$ cat src/rtl/rr_priority_arbiter.sv
// ============================================================================
// Module   : rr_priority_arbiter
// Purpose  : Registered N-way request arbiter built around a wrap-around
//            priority encoder. One requester is selected and held as a
//            one-hot grant plus its binary index until the consumer
//            acknowledges it or the requester withdraws. The arbiter then
//            returns to IDLE for one cycle and arbitrates again.
//            ROUND_ROBIN=1 : the search starts at a rotating pointer.
//            ROUND_ROBIN=0 : the search always starts at bit 0 (LSB wins).
// Ports    : clk         - rising-edge clock
//            rst_n       - asynchronous active-low reset
//            req_i[N]    - request vector, bit i = requester i
//            ack_i       - consumer accepts the held grant
//            gnt_valid_o - a grant is being held
//            gnt_o[N]    - one-hot grant, zero when not valid
//            gnt_idx_o   - index of the granted requester, zero when not valid
// Revision : 1.0 - initial release
// ============================================================================
`default_nettype none

module rr_priority_arbiter #(
  parameter int N           = 8,
  parameter int ROUND_ROBIN = 1,
  parameter int IDXW        = (N > 1) ? $clog2(N) : 1
) (
  input  logic            clk,
  input  logic            rst_n,
  input  logic [N-1:0]    req_i,
  input  logic            ack_i,
  output logic            gnt_valid_o,
  output logic [N-1:0]    gnt_o,
  output logic [IDXW-1:0] gnt_idx_o
);

  typedef enum logic [0:0] {
    ST_IDLE  = 1'b0,
    ST_GRANT = 1'b1
  } state_e;

  state_e          state_q, state_d;
  logic [IDXW-1:0] ptr_q, ptr_d;
  logic [IDXW-1:0] idx_q, idx_d;
  logic [N-1:0]    gnt_q, gnt_d;

  logic [IDXW-1:0] search_start;
  logic [IDXW-1:0] ptr_after_ack;
  logic [IDXW-1:0] win_idx;
  logic            win_found;
  logic [IDXW:0]   scan_sum;
  logic [IDXW-1:0] scan_pos;

  // --------------------------------------------------------------------------
  // Search start and pointer advance. In fixed mode both collapse to zero so
  // the pointer register never leaves 0.
  // --------------------------------------------------------------------------
  generate
    if (ROUND_ROBIN != 0) begin : g_rr_ptr
      assign search_start  = ptr_q;
      // Wrap at N-1, not at 2^IDXW-1, so non-power-of-two N stays in range.
      assign ptr_after_ack = (idx_q == IDXW'(N - 1)) ? '0 : idx_q + IDXW'(1);
    end else begin : g_fixed_ptr
      assign search_start  = '0;
      assign ptr_after_ack = '0;
    end
  endgenerate

  // --------------------------------------------------------------------------
  // Wrap-around priority encoder: scan positions start, start+1, ... modulo N
  // and keep the first requester found. The sum needs one extra bit because
  // start + k can reach 2N-2 before the wrap subtraction.
  // --------------------------------------------------------------------------
  always_comb begin
    win_found = 1'b0;
    win_idx   = '0;
    scan_sum  = '0;
    scan_pos  = '0;
    for (int k = 0; k < N; k++) begin
      scan_sum = {1'b0, search_start} + (IDXW+1)'(k);
      if (scan_sum >= (IDXW+1)'(N)) begin
        scan_sum = scan_sum - (IDXW+1)'(N);
      end
      scan_pos = scan_sum[IDXW-1:0];
      if (!win_found && req_i[scan_pos]) begin
        win_found = 1'b1;
        win_idx   = scan_pos;
      end
    end
  end

  // --------------------------------------------------------------------------
  // Next-state logic
  // --------------------------------------------------------------------------
  always_comb begin
    state_d = state_q;
    ptr_d   = ptr_q;
    idx_d   = idx_q;
    gnt_d   = gnt_q;
    case (state_q)
      ST_IDLE: begin
        if (win_found) begin
          state_d        = ST_GRANT;
          idx_d          = win_idx;
          gnt_d          = '0;
          gnt_d[win_idx] = 1'b1;
        end
      end
      ST_GRANT: begin
        // Ack takes precedence over a simultaneous withdrawal, so the
        // pointer still advances when the request has already dropped.
        if (ack_i) begin
          state_d = ST_IDLE;
          idx_d   = '0;
          gnt_d   = '0;
          ptr_d   = ptr_after_ack;
        end else if (!req_i[idx_q]) begin
          state_d = ST_IDLE;
          idx_d   = '0;
          gnt_d   = '0;
        end
      end
      default: begin
        state_d = ST_IDLE;
        idx_d   = '0;
        gnt_d   = '0;
      end
    endcase
  end

  // --------------------------------------------------------------------------
  // State registers
  // --------------------------------------------------------------------------
  always_ff @(posedge clk or negedge rst_n) begin
    if (!rst_n) begin
      state_q <= ST_IDLE;
      ptr_q   <= '0;
      idx_q   <= '0;
      gnt_q   <= '0;
    end else begin
      state_q <= state_d;
      ptr_q   <= ptr_d;
      idx_q   <= idx_d;
      gnt_q   <= gnt_d;
    end
  end

  // Outputs come straight from registers; no input-to-output path exists.
  assign gnt_valid_o = (state_q == ST_GRANT);
  assign gnt_o       = gnt_q;
  assign gnt_idx_o   = idx_q;

  // --------------------------------------------------------------------------
  // Invariants
  // --------------------------------------------------------------------------
`ifndef SYNTHESIS
  a_gnt_onehot: assert property (@(posedge clk) disable iff (!rst_n)
    $onehot0(gnt_q) && ($onehot(gnt_q) == gnt_valid_o));

  a_gnt_idx_match: assert property (@(posedge clk) disable iff (!rst_n)
    gnt_valid_o |-> gnt_q[idx_q]);

  generate
    if (ROUND_ROBIN == 0) begin : g_fixed_chk
      logic [N-1:0] below_win;
      always_comb begin
        below_win = '0;
        for (int i = 0; i < N; i++) begin
          below_win[i] = (IDXW'(i) < win_idx);
        end
      end
      a_lowest_wins: assert property (@(posedge clk) disable iff (!rst_n)
        (state_q == ST_IDLE && win_found) |-> ((req_i & below_win) == '0));
    end
  endgenerate
`endif

endmodule

`default_nettype wire

$ cat config.mk
export PLATFORM = asap7
export DESIGN_NAME = rr_priority_arbiter
export DESIGN_NICKNAME = d
export VERILOG_FILES = /design/src/rtl/rr_priority_arbiter.sv
export SDC_FILE = /design/constraint.sdc
export NUM_CORES = 1
export LEC_CHECK = 0
export BUFFER_PORTS_ARGS = -buffer_cell BUFx2_ASAP7_75t_R
export CORE_ASPECT_RATIO = 1.5
export CORE_MARGIN = 0.5
export CORE_UTILIZATION = 55
export CORNER = BC
export DETAILED_ROUTE_END_ITERATION = 6
export GPL_TIMING_DRIVEN = 0
export PLACE_DENSITY = 0.74
export REMOVE_ABC_BUFFERS = 1
export SETUP_SLACK_MARGIN = 10.0
export SLEW_MARGIN = 30
export SYNTH_ARGS = -nofsm -noshare
export SYNTH_HDL_FRONTEND = slang
export SYNTH_SLANG_ARGS = --single-unit
export TNS_END_PERCENT = 100
$ cat constraint.sdc
# times in ps, capacitances in fF
create_clock -name clk -period 350 [get_ports clk]
set_input_delay 70 -clock clk [delete_from_list [all_inputs] [get_ports clk]]
set_output_delay 70 -clock clk [all_outputs]
set_load 10 [all_outputs]
==> results.toml, run 1 <==
[flow_run]
timing.max_cap.violations = 0

[clock_network]
tritoncts = "built"
clkTransAtPathRegs_ps = 20
worst_skew_pair.late_latency_ps = 32
cts_repair_resize_count = 0
cts_num_sinks = 15
cts_root_buf = "BUFx2"
cts_buffers = 3
cts-root-to-sink-buffers = 2
cts_max_level = 1

[drt]
remaining_antenna_violation_count = 0
viasPerCell = 6.53
drt_first_iter_violations = 65
via_count = 1895
detail_route_m3_wl_um = 299
drt-m2-wl_um = 137
dr.max_layer_used = "M5"
remaining_drc_errors = 0
drt-wirelength-per-cell_um = 1.61
first_pass_iters = 2
routed_wl_um = 467
wl_m4_um = 24

[power]
ir_drop_uv = 10800
post-layout-total-power_mw = 1.01
powerDensity_nw_per_um2 = 36700
static-leakage-power_nw = 14.4

[synthesis]
yosysUniqueCellTypes = 36
ys_ff_latch = 15
ys.warnings.count = 1
syn-cell-area_sq_um = 23.7
syn-instance-count = 195
seq_area_frac_synth_pct = 24.0
avgSynthCellArea_sq_um = 0.121

[worst_setup_path]
crit_path_frequent_cell = "AND4x1"
crit_arrival_ps = 330
worstReg2RegStart = "ptr_q[2]$_DFFE_PN0P_"
timing.reg2reg.worst_path_depth = 9
r2r-end = "gnt_o[2]$_DFFE_PN0P_"
worstSetupStartpoint = "ptr_q[2]$_DFFE_PN0P_"
worstPathMaxFanout = 8
critical_path_required_ps = 367
critPathKind = "flip-flop to flip-flop"
setup.worst_path.start_class = "flip-flop"
crit_chain = "INVx2 -> XNOR2x2 -> OR3x1 -> AND4x1 -> AND4x1 -> NOR3x1 -> AO211x2 -> AO32x1 -> OAI22x1"
setup.reg_to_reg.worst_slack_ps = 37
critPathMaxStageDelay_ps = 66
cpMaxStageDelayCell = "DFFASRHQNx1"
worst_setup_path_endpoint = "gnt_o[2]$_DFFE_PN0P_"
worst_setup_path_end_kind = "flip-flop"

[die]
starting_density_of_the_core_pct = 57.2
core_area_sq_um = 41.4
dieWidth_um = 6.36
num_rows = 29
die_extent_in_y_um = 9.04
die_area_sq_um = 57.5
num_io_pins = 23

[layout]
final_cells = 290
fin_nets = 244
layout.cell_area.non_filler_sq_um = 27.7
fillCellCount = 258
layout-drive-gt1-share_pct = 37.5
post-route-util_pct = 66.8
synthToLayoutAreaGrowth_pct = 16.9
antenna_cells = 0

[placement]
gp_routability_congestion = 0.526
place.detailed.instances = 279
dp_hpwl_um = 376
port-buffer-count = 22
placed_area_sq_um = 26.6

[sta]
setup_total_neg_slack_ps = 0
hold_viol = 0
max_freq_mhz = 3200
setup_failing_eps_final = 0
finalClockSkew_ps = 2.84
rsz_0062_raised_after_global_routing = "false"
finalCriticalPeriod_ps = 313
max_slew_margin_pct = 73.0
tightest_slew_ps = 86.2
fin_crit_sh_pct = 89.4
slew_viol_final = 0

[global_route]
grt_usage_pct = 10.5
grt_max_degree = 16
grt.overflow.total = 0
grt_pass1_wl_um = 775
via_count_of_the_first_global_routing_pass = 1888

[hold_path]
worstHoldPathType = "flip-flop to flip-flop"

[status]
outcome = "finished clean"
## critical path, delay by kind of cell (launching register included)
kind	cells	cell delay, ps
buffers and inverters	1	21
xor gates and xnor gates	1	29
AOI/OAI and AO/OA	3	71
DFF	1	66
and+or+nand+nor	4	107
## worst min path at each step
stage	startpoint	endpoint	cells after the start
after detailed placement	gnt_o[3]$_DFFE_PN0P_	gnt_o[3]$_DFFE_PN0P_	1
after global placement	gnt_o[2]$_DFFE_PN0P_	gnt_o[2]$_DFFE_PN0P_	1
after CTS	gnt_o[3]$_DFFE_PN0P_	gnt_o[3]$_DFFE_PN0P_	1
after global routing	gnt_o[0]$_DFFE_PN0P_	gnt_o[0]$_DFFE_PN0P_	1
after floorplan	gnt_o[0]$_DFFE_PN0P_	gnt_o[0]$_DFFE_PN0P_	1
final	gnt_o[0]$_DFFE_PN0P_	gnt_o[0]$_DFFE_PN0P_	1
## area by class of cell
type	instances	area [sq um]	area share (%)
Multi-Input combinational cell	141	15.7	56.7
Sequential cell	15	5.69	20.5
Timing Repair Buffer	29	2.27	8.21
Tap cell	58	1.69	6.11
Inverter	28	1.24	4.48
Tie cell	15	0.656	2.37
Clock buffer	4	0.452	1.63
## metrics by stage
stage | hold WS, ps | worst slack, ps
after global routing | 39.6 | 29.2
final | 38.6 | 37.2
after floorplan | 37.3 | 6.67
after detailed placement | 38.7 | -20.8
after CTS | 38.7 | 38.5
after global placement | 38.3 | -17.4
## sequential cells by signal, summed over array words and instances, names as in the netlist
register and cells:
gnt_o 8, gnt_idx_o 3, ptr_q 3, gnt_valid_o 1
## cell usage after synthesis (all sizes together)
cell type	n	area share, %
AO211	1	0.98
AO32	1	0.49
AND3	4	1.5
NAND2	24	8.9
OA221	1	0.98
NOR3	3	2.0
OR3	15	5.7
OAI22	10	6.2
AOI21	2	0.98
AO221	1	0.62
OR2	7	2.6
OA211	20	9.8
XNOR2	4	2.7
NOR2	5	1.8
BUF	10	4.4
XOR2	2	1.4
AND2	4	1.5
NAND3	1	0.68
OR4	1	0.43
AOI22	1	0.62
AOI211	2	1.5
AO31	2	2.0
AO21	8	3.0
AND4	5	2.2
OAI21	6	3.0
DFFASRHQN	15	24
INV	28	5.2
TIEHI	1	0.18
OA21	9	3.9
AND5	2	0.98
## where the power goes
part / internal [mW] / switching (mW)
logic: 0.366 / 0.483
registers: 0.0853 / 0.0292
clock network: 0.0308 / 0.0205
total: 0.482 / 0.532
## per-layer routing
layer / vias to the layer above / GRT usage, %
M5: 0 / 1.90
M3: 71 / 29.2
M1: 751 / -
M2: 1062 / 16.7
M7: - / 0
M4: 11 / 0.940
M6: 0 / 0
## cells by family after synthesis
kind of cell / share of synthesized area, %
other: 0.185
flip-flops: 24.0
XOR/XNOR: 4.06
AND/OR/NAND/NOR: 28.2
buffers and inverters: 9.60
AO/OA/AOI/OAI: 33.9
## layout by cell type, fill, tap and decap left out, drive strengths merged, types with 2 or more instances in the layout
cell type,Yosys,routed
AND2,4,4
AOI211,2,2
AND5,2,2
OAI22,10,10
AND3,4,4
AO21,8,8
OR2,7,7
OAI21,6,6
OR3,15,15
OA211,20,20
AO31,2,2
XNOR2,4,4
TIEHI,1,15
OA21,9,9
NOR3,3,3
AND4,5,5
AOI21,2,2
INV,28,28
DFFASRHQN,15,15
XOR2,2,2
BUF,10,33
NAND2,24,24
NOR2,5,5
## timing repair
action / 4_1_cts / 5_1_grt
setup endpoints to repair: 11 / 0
setup buffers: 7 / 0
hold buffers: 0 / 0
Power figures use the tool's default switching activity.
==> inputs of run 2 (changes only) <==
--- a/config.mk
+++ b/config.mk
@@ -6,13 +6,13 @@
 export NUM_CORES = 1
 export LEC_CHECK = 0
 export BUFFER_PORTS_ARGS = -buffer_cell BUFx2_ASAP7_75t_R
-export CORE_ASPECT_RATIO = 1.5
+export CORE_ASPECT_RATIO = 0.8
 export CORE_MARGIN = 0.5
 export CORE_UTILIZATION = 55
 export CORNER = BC
 export DETAILED_ROUTE_END_ITERATION = 6
 export GPL_TIMING_DRIVEN = 0
-export PLACE_DENSITY = 0.74
+export PLACE_DENSITY = 0.78
 export REMOVE_ABC_BUFFERS = 1
 export SETUP_SLACK_MARGIN = 10.0
 export SLEW_MARGIN = 30
==> run 2 against run 1 <==
Net effect: critical path depth up 1; power up 0.15%; cell area decreased by 1.4%; core utilization is 0.79 points lower; worst setup slack lost 3.0 ps; via count decreased by 0.16%; cell count shrank 5.5%; maximum frequency fell by 0.96%; sequential power is essentially flat; sequential share of layout area grew 0.30 points.
==> results.toml, run 2 (synthesis results as in run 1) <==
[status]
outcome = "finished clean"

[worst_setup_path]
crit_path_frequent_cell = "AND4x1"
crit_chain = "BUFx6f -> OR2x2 -> XNOR2x2 -> OR3x1 -> AND4x1 -> AND4x1 -> NOR3x1 -> AO211x2 -> AO32x1 -> OAI22x1"
setup.reg_to_reg.worst_slack_ps = 34
crit_arrival_ps = 334
worstPathMaxFanout = 8
critical-path-top-delay-family = "simple AND/OR/NAND/NOR gates"
critPathKind = "flip-flop to flip-flop"
setup.worst_path.start_class = "flip-flop"
critPathBufInv = 1
cpMaxStageDelayCell = "DFFASRHQNx1"
worstReg2RegStart = "ptr_q[1]$_DFFE_PN0P_"
timing.reg2reg.worst_path_depth = 10
critical_path_required_ps = 368
r2r-end = "gnt_o[6]$_DFFE_PN0P_"
worst_setup_path_end_kind = "flip-flop"
critPathMaxStageDelay_ps = 52

[layout]
most_common_cell_after_layout_fill_and_taps_aside = "INVx1"
antenna_cells = 0
layout-drive-gt1-share_pct = 37.9
fin_nets = 244
number_of_flip_flops_in_the_largest_register = 8
final_cell_mix = "26 x INVx1, 25 x BUFx2, 24 x NAND2x1"
seqCellArea_sq_um = 5.69
fillCellCount = 237
synthToLayoutAreaGrowth_pct = 15.2
multi_input_area_sq_um = 15.7

[global_route]
grt_usage_pct = 9.75
via_count_of_the_first_global_routing_pass = 1704
grt.overflow.total = 0
grt_max_degree = 16
grt_pass1_wl_um = 728

[clock_network]
worst_skew_pair.late_latency_ps = 32
tritoncts = "built"
cts_root_buf = "BUFx2"
clkTransAtPathRegs_ps = 21
cts-root-to-sink-buffers = 2
postCtsHoldBufs = 0
cts_max_level = 1
cts_buffers = 3
cts_num_sinks = 15

[die]
die_area_sq_um = 57.3
num_rows = 21
core_area_sq_um = 41.3
die_extent_in_y_um = 6.87
starting_density_of_the_core_pct = 57.3
num_io_pins = 23
dieWidth_um = 8.34

[drt]
routed_wl_um = 435
first_pass_iters = 3
drt-m2-wl_um = 171
drt-wirelength-per-cell_um = 1.59
via_count = 1892
detail_route_m3_wl_um = 214
viasPerCell = 6.91
remaining_antenna_violation_count = 0
drt_first_iter_violations = 33
dr.max_layer_used = "M5"
wl_m4_um = 43
remaining_drc_errors = 0

[sta]
setup_total_neg_slack_ps = 0
fin_crit_sh_pct = 90.2
finalClockSkew_ps = 2.32
max_freq_mhz = 3170
setup_failing_eps_final = 0
hold_viol = 0
finalCriticalPeriod_ps = 316
max_slew_margin_pct = 74.5
final.hold.worst_slack_ps = 38.7
rsz_0062_raised_after_global_routing = "false"
tightest_slew_ps = 81.5
slew_viol_final = 0

[hold_path]
hold_depth = 1
hold_path.startpoint = "gnt_o[6]$_DFFE_PN0P_"
worstHoldPathType = "flip-flop to flip-flop"
worst_hold_path.endpoint = "gnt_o[6]$_DFFE_PN0P_"

[placement]
port-buffer-count = 22
dp_hpwl_um = 340
gp_routability_congestion = 0.512

[power]
static-leakage-power_nw = 14.5
ir_drop_uv = 8450
powerDensity_nw_per_um2 = 37200

[flow_run]
timing.max_cap.violations = 0
[run 2: cell types whose count changed in the layout (fill, tap and decap cells not counted)]
cell	before	now
INVx2	1	2
BUFx6f	1	2
INVx1	27	26
BUFx3	6	5
[run 2: worst register-to-register path: stages, from the launching register on]
cell	delay (ps)
DFFASRHQNx1	52
BUFx6f	20
OR2x2	21
XNOR2x2	26
OR3x1	18
AND4x1	42
AND4x1	35
NOR3x1	14
AO211x2	20
AO32x1	37
OAI22x1	18
[run 2: worst max path at each step]
stage | startpoint | end | cells past startpoint
6_report | ptr_q[1]$_DFFE_PN0P_ | gnt_o[6]$_DFFE_PN0P_ | 10
3_5_place_dp | ptr_q[1]$_DFFE_PN0P_ | gnt_idx_o[1]$_DFFE_PN0P_ | 9
4_1_cts | ptr_q[0]$_DFFE_PN0P_ | gnt_o[6]$_DFFE_PN0P_ | 9
3_3_place_gp | ptr_q[1]$_DFFE_PN0P_ | gnt_o[6]$_DFFE_PN0P_ | 9
5_1_grt | ptr_q[1]$_DFFE_PN0P_ | gnt_o[6]$_DFFE_PN0P_ | 10
2_1_floorplan | ptr_q[1]$_DFFE_PN0P_ | gnt_idx_o[1]$_DFFE_PN0P_ | 9
[run 2: layout make-up]
class,count,share of cell area [%]
clock buffer,4,1.66
inverter,28,4.59
multi-input combinational,141,57.5
sequential,15,20.8
tap,42,4.49
tie,15,2.40
timing repair buffer,29,8.55
[run 2: metrics by stage]
stage          utilization [%]  instance area, sq um  total power [mW]  setup slack (ps)  instances
2_1_floorplan                -                  23.3             0.852              6.67        199
3_3_place_gp              63.1                  26.1             0.929             -17.5        263
3_5_place_dp              63.1                  26.1             0.934             -19.3        263
4_1_cts                   65.2                  26.9              1.00              21.9        270
5_1_grt                   66.0                  27.3              1.05              27.7        274
6_report                  66.0                  27.3              1.02              34.2        274
[run 2: routing by layer]
layer / vias to the layer above / GRT usage [%]
M5: 0 / 1.12
M3: 108 / 19.6
M7: - / 0
M1: 751 / -
M2: 1023 / 24.8
M4: 10 / 2.06
M6: 0 / 0
[run 2: repair_timing]
action                     in CTS  in global routing
gates resized for setup         1                  0
setup buffers                   3                  4
setup endpoints to repair      11                  1
[run 2: report_power, final]
group / internal [mW] / switching, mW
registers: 0.0852 / 0.0288
logic: 0.369 / 0.481
clock network: 0.0308 / 0.0221
==> inputs of run 3 (changes only) <==
--- a/config.mk
+++ b/config.mk
@@ -6,13 +6,16 @@
 export NUM_CORES = 1
 export LEC_CHECK = 0
 export BUFFER_PORTS_ARGS = -buffer_cell BUFx2_ASAP7_75t_R
+export CAP_MARGIN = 20
+export CELL_PAD_IN_SITES_DETAIL_PLACEMENT = 1
+export CELL_PAD_IN_SITES_GLOBAL_PLACEMENT = 1
 export CORE_ASPECT_RATIO = 0.8
 export CORE_MARGIN = 0.5
-export CORE_UTILIZATION = 55
+export CORE_UTILIZATION = 46
 export CORNER = BC
 export DETAILED_ROUTE_END_ITERATION = 6
 export GPL_TIMING_DRIVEN = 0
-export PLACE_DENSITY = 0.78
+export PLACE_DENSITY_LB_ADDON = 0.1
 export REMOVE_ABC_BUFFERS = 1
 export SETUP_SLACK_MARGIN = 10.0
 export SLEW_MARGIN = 30
==> run 3 against run 2 <==
Net effect: clock-buffer cell count stayed put; power shrank 0.29%; worst hold slack improved by 0.25 ps; clock power fell by 31%; core utilization decreased by 11 points; cell count grew 1.5%; clock skew grew 0.38 ps; critical path type unchanged; critical endpoint unchanged.
==> results.toml, run 3 (synthesis results as in run 1) <==
[clock_network]
cts_num_sinks = 15
worst_skew_pair.late_latency_ps = 32
tritoncts = "built"
cts_max_level = 1
cts_buffers = 3
clkTransAtPathRegs_ps = 20
cts_root_buf = "BUFx2"
cts-root-to-sink-buffers = 2

[layout]
final_cell_mix = "26 x INVx1, 26 x BUFx2, 24 x NAND2x1"
synthToLayoutAreaGrowth_pct = 15.0
post-route-util_pct = 55.3
antenna_cells = 0
layout-drive-gt1-share_pct = 37.9
final_cells = 278
fin_nets = 244
layout.cell_area.non_filler_sq_um = 27.3
number_of_flip_flops_in_the_largest_register = 8

[power]
intPower_uw = 469
share_seq_of_total_power_pct = 11.2
ir_drop_uv = 9760
post-layout-total-power_mw = 1.01
comb_power_share_pct = 85.2
powerDensity_nw_per_um2 = 37200
static-leakage-power_nw = 14.3
switchingPower_uw = 544
clkPwrFrac_pct = 3.6
switching_share_pct = 53.7

[worst_setup_path]
critical_path_required_ps = 369
worstPathMaxFanout = 10
crit_arrival_ps = 336
timing.reg2reg.worst_path_depth = 10
critPathKind = "flip-flop to flip-flop"
r2r-end = "gnt_o[6]$_DFFE_PN0P_"
setup.reg_to_reg.worst_slack_ps = 33
setup.worst_path.start_class = "flip-flop"
worst_setup_path_end_kind = "flip-flop"
worstReg2RegStart = "ptr_q[1]$_DFFE_PN0P_"

[placement]
place.detailed.instances = 267
dp_hpwl_um = 425
placed_area_sq_um = 26.2
port-buffer-count = 22
gp_routability_congestion = 0.554

[die]
num_rows = 23
die_area_sq_um = 66.9
num_io_pins = 23
starting_density_of_the_core_pct = 48.1
dieWidth_um = 9.02
die_extent_in_y_um = 7.42
core_area_sq_um = 49.3

[sta]
slew_viol_final = 0
fin_crit_sh_pct = 90.6
setup_failing_eps_final = 0
finalClockSkew_ps = 2.70
hold_viol = 0
final.hold.worst_slack_ps = 38.9
max_slew_margin_pct = 74.4
finalCriticalPeriod_ps = 317
rsz_0062_raised_after_global_routing = "false"
tightest_slew_ps = 82.0
max_freq_mhz = 3150

[global_route]
via_count_of_the_first_global_routing_pass = 1760
grt_pass1_wl_um = 840
grt_max_degree = 16
grt_usage_pct = 9.83
global_routing_usage_on_m4_pct = 2.02
global_route.peak_usage_layer = "M2"
grt.overflow.total = 0
m2_usage_pct = 25.4
grt_use_m3_pct = 19.1

[drt]
routed_wl_um = 527
drt_first_iter_violations = 11
via_count = 1920
first_pass_iters = 2
viasPerCell = 6.91
drt-wirelength-per-cell_um = 1.90
remaining_drc_errors = 0
remaining_antenna_violation_count = 0

[hold_path]
worst_hold_path.endpoint = "gnt_o[0]$_DFFE_PN0P_"
worstHoldPathType = "flip-flop to flip-flop"
hold_path.startpoint = "gnt_o[0]$_DFFE_PN0P_"
hold_depth = 1

[flow_run]
timing.max_cap.violations = 0

[status]
outcome = "finished clean"
run 3: worst max path at each step:
stage | from | endpoint | slack [ps] | cells after the start
finish | ptr_q[1]$_DFFE_PN0P_ | gnt_o[6]$_DFFE_PN0P_ | 33 | 10
global route | ptr_q[1]$_DFFE_PN0P_ | gnt_o[6]$_DFFE_PN0P_ | 26 | 10
CTS | ptr_q[0]$_DFFE_PN0P_ | gnt_o[6]$_DFFE_PN0P_ | 13 | 9
detailed placement | ptr_q[1]$_DFFE_PN0P_ | gnt_o[6]$_DFFE_PN0P_ | -24 | 9
global placement | ptr_q[1]$_DFFE_PN0P_ | gnt_idx_o[1]$_DFFE_PN0P_ | -17 | 9
floorplan | ptr_q[1]$_DFFE_PN0P_ | gnt_idx_o[1]$_DFFE_PN0P_ | 7 | 9
run 3: power groups by stage:
| stage | Sequential, mW | Combinational [mW] | Clock [mW] |
|---|---|---|---|
| final | 0.114 | 0.863 | 0.0364 |
| after global routing | 0.115 | 0.896 | 0.0382 |
| after CTS | 0.123 | 0.844 | 0.0364 |
| after detailed placement | 0.143 | 0.806 | 0 |
| after global placement | 0.141 | 0.794 | 0 |
| after floorplan | 0.134 | 0.718 | 0 |
run 3: routing by layer:
| metal | routed length [um] | part of all wire [%] |
|---|---|---|
| M2 | 225 | 43 |
| M3 | 260 | 49 |
| M4 | 32 | 6.1 |
| M5 | 7 | 1.3 |
| M6 | 0 | 0 |
| M7 | 0 | 0 |
run 3: worst max-delay path, cell delays in order, from the launching register on:
cell and delay [ps]:
DFFASRHQNx1 50, BUFx6f 20, OR2x2 20, XNOR2x2 26, OR3x1 17, AND4x1 43
AND4x1 34, NOR3x1 14, AO211x2 20, AO32x1 37, OAI22x1 16
run 3: timing repair:
item | in CTS | in global routing
resized for setup | 1 | 0
hold buffers | 0 | 0
setup buffers | 4 | 3
setup endpoints to repair | 11 | 6
run 3: final cells by class:
type                            count  area [sq um]
Sequential cell                    15          5.69
Tie cell                           15         0.656
Fill cell                         375          22.0
Tap cell                           46          1.34
Timing Repair Buffer               29          2.33
Multi-Input combinational cell    141          15.7
Inverter                           28          1.25
Clock buffer                        4         0.292
run 3: stage by stage:
| stage | worst slack, ps | setup TNS, ps |
|---|---|---|
| 6_report | 33.0 | 0 |
| 2_1_floorplan | 6.67 | 0 |
| 3_5_place_dp | -24.3 | -158 |
| 4_1_cts | 13.4 | 0 |
| 3_3_place_gp | -17.1 | -98.5 |
| 5_1_grt | 25.8 | 0 |
